## src/rtl/register_file.sv

```systemverilog
// register_file: N x WORD_LENGTH register file, one synchronous write port, two combinational read ports.
// Register 0 and any index >= N read as zero and ignore writes.
module register_file #(
    parameter int WORD_LENGTH = 32,
    parameter int N           = 32
) (
    input  logic                   clk,
    input  logic                   reset,
    input  logic                   RegWrite,
    input  logic [4:0]             WriteRegister,
    input  logic [4:0]             ReadRegister1,
    input  logic [4:0]             ReadRegister2,
    input  logic [WORD_LENGTH-1:0] WriteData,
    output logic [WORD_LENGTH-1:0] ReadData1,
    output logic [WORD_LENGTH-1:0] ReadData2
);
    logic [WORD_LENGTH-1:0] regs_q [N];
    logic [WORD_LENGTH-1:0] regs_d [N];

    // Decoded per index so out-of-range addresses simply match nothing.
    always_comb begin
        regs_d = regs_q;
        for (int i = 1; i < N; i++)
            if (RegWrite && WriteRegister == 5'(i)) regs_d[i] = WriteData;
        regs_d[0] = '0;
    end

    always_ff @(posedge clk or posedge reset)
        if (reset) regs_q <= '{default: '0};
        else regs_q <= regs_d;

    always_comb begin
        ReadData1 = '0;
        ReadData2 = '0;
        for (int i = 1; i < N; i++) begin
            if (ReadRegister1 == 5'(i)) ReadData1 = regs_q[i];
            if (ReadRegister2 == 5'(i)) ReadData2 = regs_q[i];
        end
    end
endmodule

```

## config.mk

```make
export PLATFORM = ihp-sg13g2
export DESIGN_NAME = register_file
export DESIGN_NICKNAME = d
export VERILOG_FILES = /design/src/rtl/register_file.sv
export SDC_FILE = /design/constraint.sdc
export NUM_CORES = 2
export LEC_CHECK = 0
export ABC_CLOCK_PERIOD_IN_PS = 23100
export BUFFER_PORTS_ARGS = -buffer_cell sg13g2_buf_4
export CORE_UTILIZATION = 62
export DETAILED_ROUTE_END_ITERATION = 6
export PLACE_DENSITY = 0.93
export SLEW_MARGIN = 20
export SYNTH_ARGS = -nofsm -noshare
export SYNTH_HDL_FRONTEND = slang
export SYNTH_SLANG_ARGS = --single-unit
```

## constraint.sdc

```tcl
create_clock -name clk -period 23.1 [get_ports clk]
set_input_delay 1.155 -clock clk [delete_from_list [all_inputs] [get_ports clk]]
set_output_delay 1.155 -clock clk [all_outputs]
set_load 0.03 [all_outputs]
```

# == Yosys cells after proc, flatten, opt, wreduce, memory -nomap -nowiden ==
# Cells that the tools add are included.
# word_totals
in_bits,50
ff_bits,992
output_inout_bits,64
word_cells,217
# classes
mux,62
reduce_logical,31
n_eq_ne,93
# op_table
cell,count
2-to-1 mux 32 bit,62
"equality test 5 bit, second input constant",48
"equality test 5 x 4 -> 1 bit, second input constant",24
"equality test 5 x 3 -> 1 bit, second input constant",12
logical AND 1 bit,31
"equality test 5 x 2 -> 1 bit, second input constant",6
"equality test 5 x 1 -> 1 bit, second input constant",3

# == Longest topological paths before layout ==
# depth
ltp_word,32
depth_mapped,11
ltp_nobuf,5

# == Least setup slack after synthesis ==
# No wires, ideal clock.
# synth_timing
path_kind,input -> output
from,input port ReadRegister2[2]
to,output port ReadData2[12]
t_arrival_ns,2.251
t_required_ns,21.945
stages,10
n_path_buf,5
slack_ns,19.694
cell_sequence,buf_8 buf_16 nor2b_2 buf_8 and2_2 buf_8 buf_16 a22oi_1 and4_1 nand4_1
# synth_between
elab_chain_len,32
word_cells_on_any_way,62
cone_classes,eq/ne (31); mux (31)
# synth_rtl
element,line,text
from (decl),12,"input logic [4:0] ReadRegister2,"
equality test 5 x 1 -> 1 bit,37,if (ReadRegister2 == 5'(i)) ReadData2 = regs_q[i];
2-to-1 mux 32 bit (30 in a row),37,
2-to-1 mux 32 bit (*),37,
to (decl),15,output logic [WORD_LENGTH-1:0] ReadData2
# Mark *: on every way between the ends. The rest lies on a longest branch, timed or not.

# == Worst setup path after layout ==
# layout_timing
from,input port ReadRegister2[4]
to,output port ReadData2[19]
# The elaborated chain is that of the path after synthesis.

==> metrics.md <==
| Metric | Value |
|---|---|
| Outcome | finished, violations left |
| Violated checks | max-fanout violations |
| Worst-Skew Late Latency | between 0.4 and 0.5 ns |
| Starting Density | 0.628 |
| Starting DRT DRC Count | roughly 10000 |
| Post-Syn Area | approximately 100000 sq um |
| ANT cells | 0 |
| Vias | approximately 52000 |
| CTS clk-pin slew, worst paths | 0.02 ns |
| Post-synthesis sequential area ratio | 0.497 |
| Fillers | just over 6000 |
| Fin Setup TNS | 0 ns |
| Hold Buf Count CTS | 0 |
| ANT nets after route | 0 |
| Cts repair resizes | 0 |
| Die area | 187000 sq um |
| Core footprint | roughly 160000 sq um |
| Power per Cell Area | 50.5 nW/um^2 |
| CTS max path bufs | 4 |
| Initial antenna violation count | 0 |
| Yosys warning total | 1 |
| Ratio of cells with drive above 1 in the final layout | 0.0704 |
| Hold Fails Final Rpt | 0 |
| Synth area leaders | dfrbpq_1 50%, mux2_1 20%, a22oi_1 8.0% |
| Synth top area share | 0.497 |
| WP data arrival | about 4.5 ns |
| Nets | roughly 5000 |
| Req. time, crit path | 21.95 ns |
| Area fraction in and, or, nand and nor cells after synthesis | 0.103 |
| Die Span X | 432 um |
| Top flop regs | regs_q: 992 flops |
| Largest net degree at the start of global routing | 17 |
| Register area | 48600 sq um |
| Worst clock skew | 0 ns |
| Crit Path Category | in2out |
| Worst Setup SP | ReadRegister2[4] |
| # DRC | 0 |
| Input/output buffers | ~110 |
| Worst r2r src | regs_q[458] |
| Worst path slowest cell | nor2_1 |
| Synth cell types | 40 |
| Min cycle time layout | 5.70 ns |
| I/O pins | around 110 |
| Final Wtd Congestion | 0.743 |
| CP Max Fanout | 8 |
| Maximum vdd ir drop | slightly above 0.0009 V |
| Mux cell area share after synthesis | 0.203 |
| Mean number of vias per cell | roughly 10 |
| Layout area overhead | 5.63% |
| CTS root buffer | buf_16 |
| First drt pass iteration count | 7 |
| Multi-input gate area | between 30000 and 40000 sq um |
| Ys flop type | dfrbpq_1 |
| Yosys reg bits | approximately 990 |
| DR WL/cell | around 68 um |
| H-tree levels | 5 |
| Total wire length | ~340 mm |
| Worst setup EP type | output pin |
| Setup Fix Bufs, Post-CTS | 0 |
| Top reg by flops | regs_q |
| First-pass GRT wire length | roughly 460 mm |
| Post-synthesis xor/xnor area fraction | 0 |
| Slew Limit Headroom | 0.282 |
| Setup repair after global routing missed its margin | false |
| Cells after synthesis | about 4600 |
| Final Instance Area | 103000 sq um |
| CTS Buf Count | 173 |
| Global Route Usage Sum | 0.226 |
| Worst slack, placed | roughly 18 ns |
| Pins over their fanout limit | 1 |
| Cell Chain, Critical Path | buf_4 -> nand3b_1 -> nor2_1 -> buf_1 -> buf_1 -> a22oi_1 -> nand4_1 -> or4_1 -> buf_4 |
| CP Launch Type | primary input |
| F_max | between 0.15 and 0.2 GHz |
| CTS tree | done |
| Worst slew pin tran | about 1.8 ns |
| CTS Sinks | just under 1000 |
| Hold Crit Class | reg2reg |
| Max Slew Vio Count | 0 |
| Row Count | about 100 |
| Setup WS post-layout | 17.40 ns |
| Fin crit share | 0.247 |
| Vias in the first global route | around 47000 |
| Final setup vio count | 0 |
| Mean area per synthesized cell | between 20 and 25 sq um |
| Die H | roughly 430 um |
| Largest family of logic cells by synthesized area | multiplexers |
| Tap cells | 0 |
| Leak pwr | 4.24 uW |
| Hold Crit Start | regs_q[433] |
| Post-synthesis compound-gate area fraction | 0.0950 |
| Placed inst area | approximately 95000 sq um |
| Worst stage delay on the critical path | about 1.1 ns |
| Worst hold margin | 0.330 ns |
| Placed wire-length estimate | between 200 and 250 mm |
| Post-synthesis net count | ~4600 |
| Grt total ovfl | 0 |
| Max cap viols | 0 |
| Max reg flops | a little under 1000 |
| Area leader, netlist | dfrbpq_1 |
kinds of logic (layout without fill, tap and decap cells):
family / after synthesis / after routing
AOI/OAI and AO/OA: 858 / 858
buffers and inverters: 645 / 1098
DFF: 992 / 992
muxes: 1088 / 1088
and+or+nand+nor: 979 / 979
cells in the mapped netlist (38+ instances only):
cell type and n:
inv_1 43, a22oi_1 724, and4_1 52, dfrbpq_1 992, nand3_1 94, nand3b_1 38, nor2_1 50, and2_1 42
or4_1 54, buf_1 135, buf_8 173, nand4_1 241, o21ai_1 55, buf_4 200, buf_2 65, nand2_1 148
mux2_1 1083, nor3_1 59
worst max-delay path, delay by kind of cell:
| kind | cells | cell delay [ns] |
|---|---|---|
| AO/OA/AOI/OAI | 1 | 0.15 |
| buffers and inverters | 4 | 1.06 |
| AND/OR/NAND/NOR | 4 | 2.18 |
layout make-up:
type,count,area share
Inverter,47,0.00262
Clock buffer,177,0.0777
Multi-Input combinational cell,2925,0.380
Sequential cell,992,0.470
Timing Repair Buffer,874,0.0693
stage by stage:
step	std cells	util	power [uW]
6_report	5015	0.663	5220
5_1_grt	5015	0.663	5260
4_1_cts	5015	0.663	5130
3_5_place_dp	4838	0.611	3470
3_3_place_gp	4838	0.611	3440
2_1_floorplan	4562	-	3410
final timing paths:
check                           slack, ns             to  cells after the start
worst max-delay path                17.40  ReadData2[19]                      9
worst min-delay path                 0.33    regs_q[433]                      2
worst max register to register      22.45    regs_q[458]                      2
worst min register to register       0.33    regs_q[433]                      2
max in group asynchronous           19.35    regs_q[800]                     11
min in group asynchronous            1.08    regs_q[598]                      2
power breakdown:
group | internal (uW) | switching, uW
Sequential | 2760 | 253
Clock | 1120 | 573
Combinational | 251 | 258
Total | 4130 | 1080
placed cells by master, fill, tap and decap left out, drive strengths merged, types with 40 or more instances in the layout:
master  count
buf      1051
mux2     1083
and4       52
inv        47
o21ai      55
nand3      94
nor3       73
and2       45
dfrbpq    992
nand4     241
or4        54
nand2     151
a22oi     724
nor2       73
and3       40
routing by layer:
layer   vias up  track usage  wire length [um]
Metal2    22800        0.437            111000
Metal1    18900            -                 -
Metal4     2665        0.124             76800
Metal5        -       0.0350             26300
Metal3     7858        0.328            129000
Note: power is estimated with default switching activity, not from simulation.
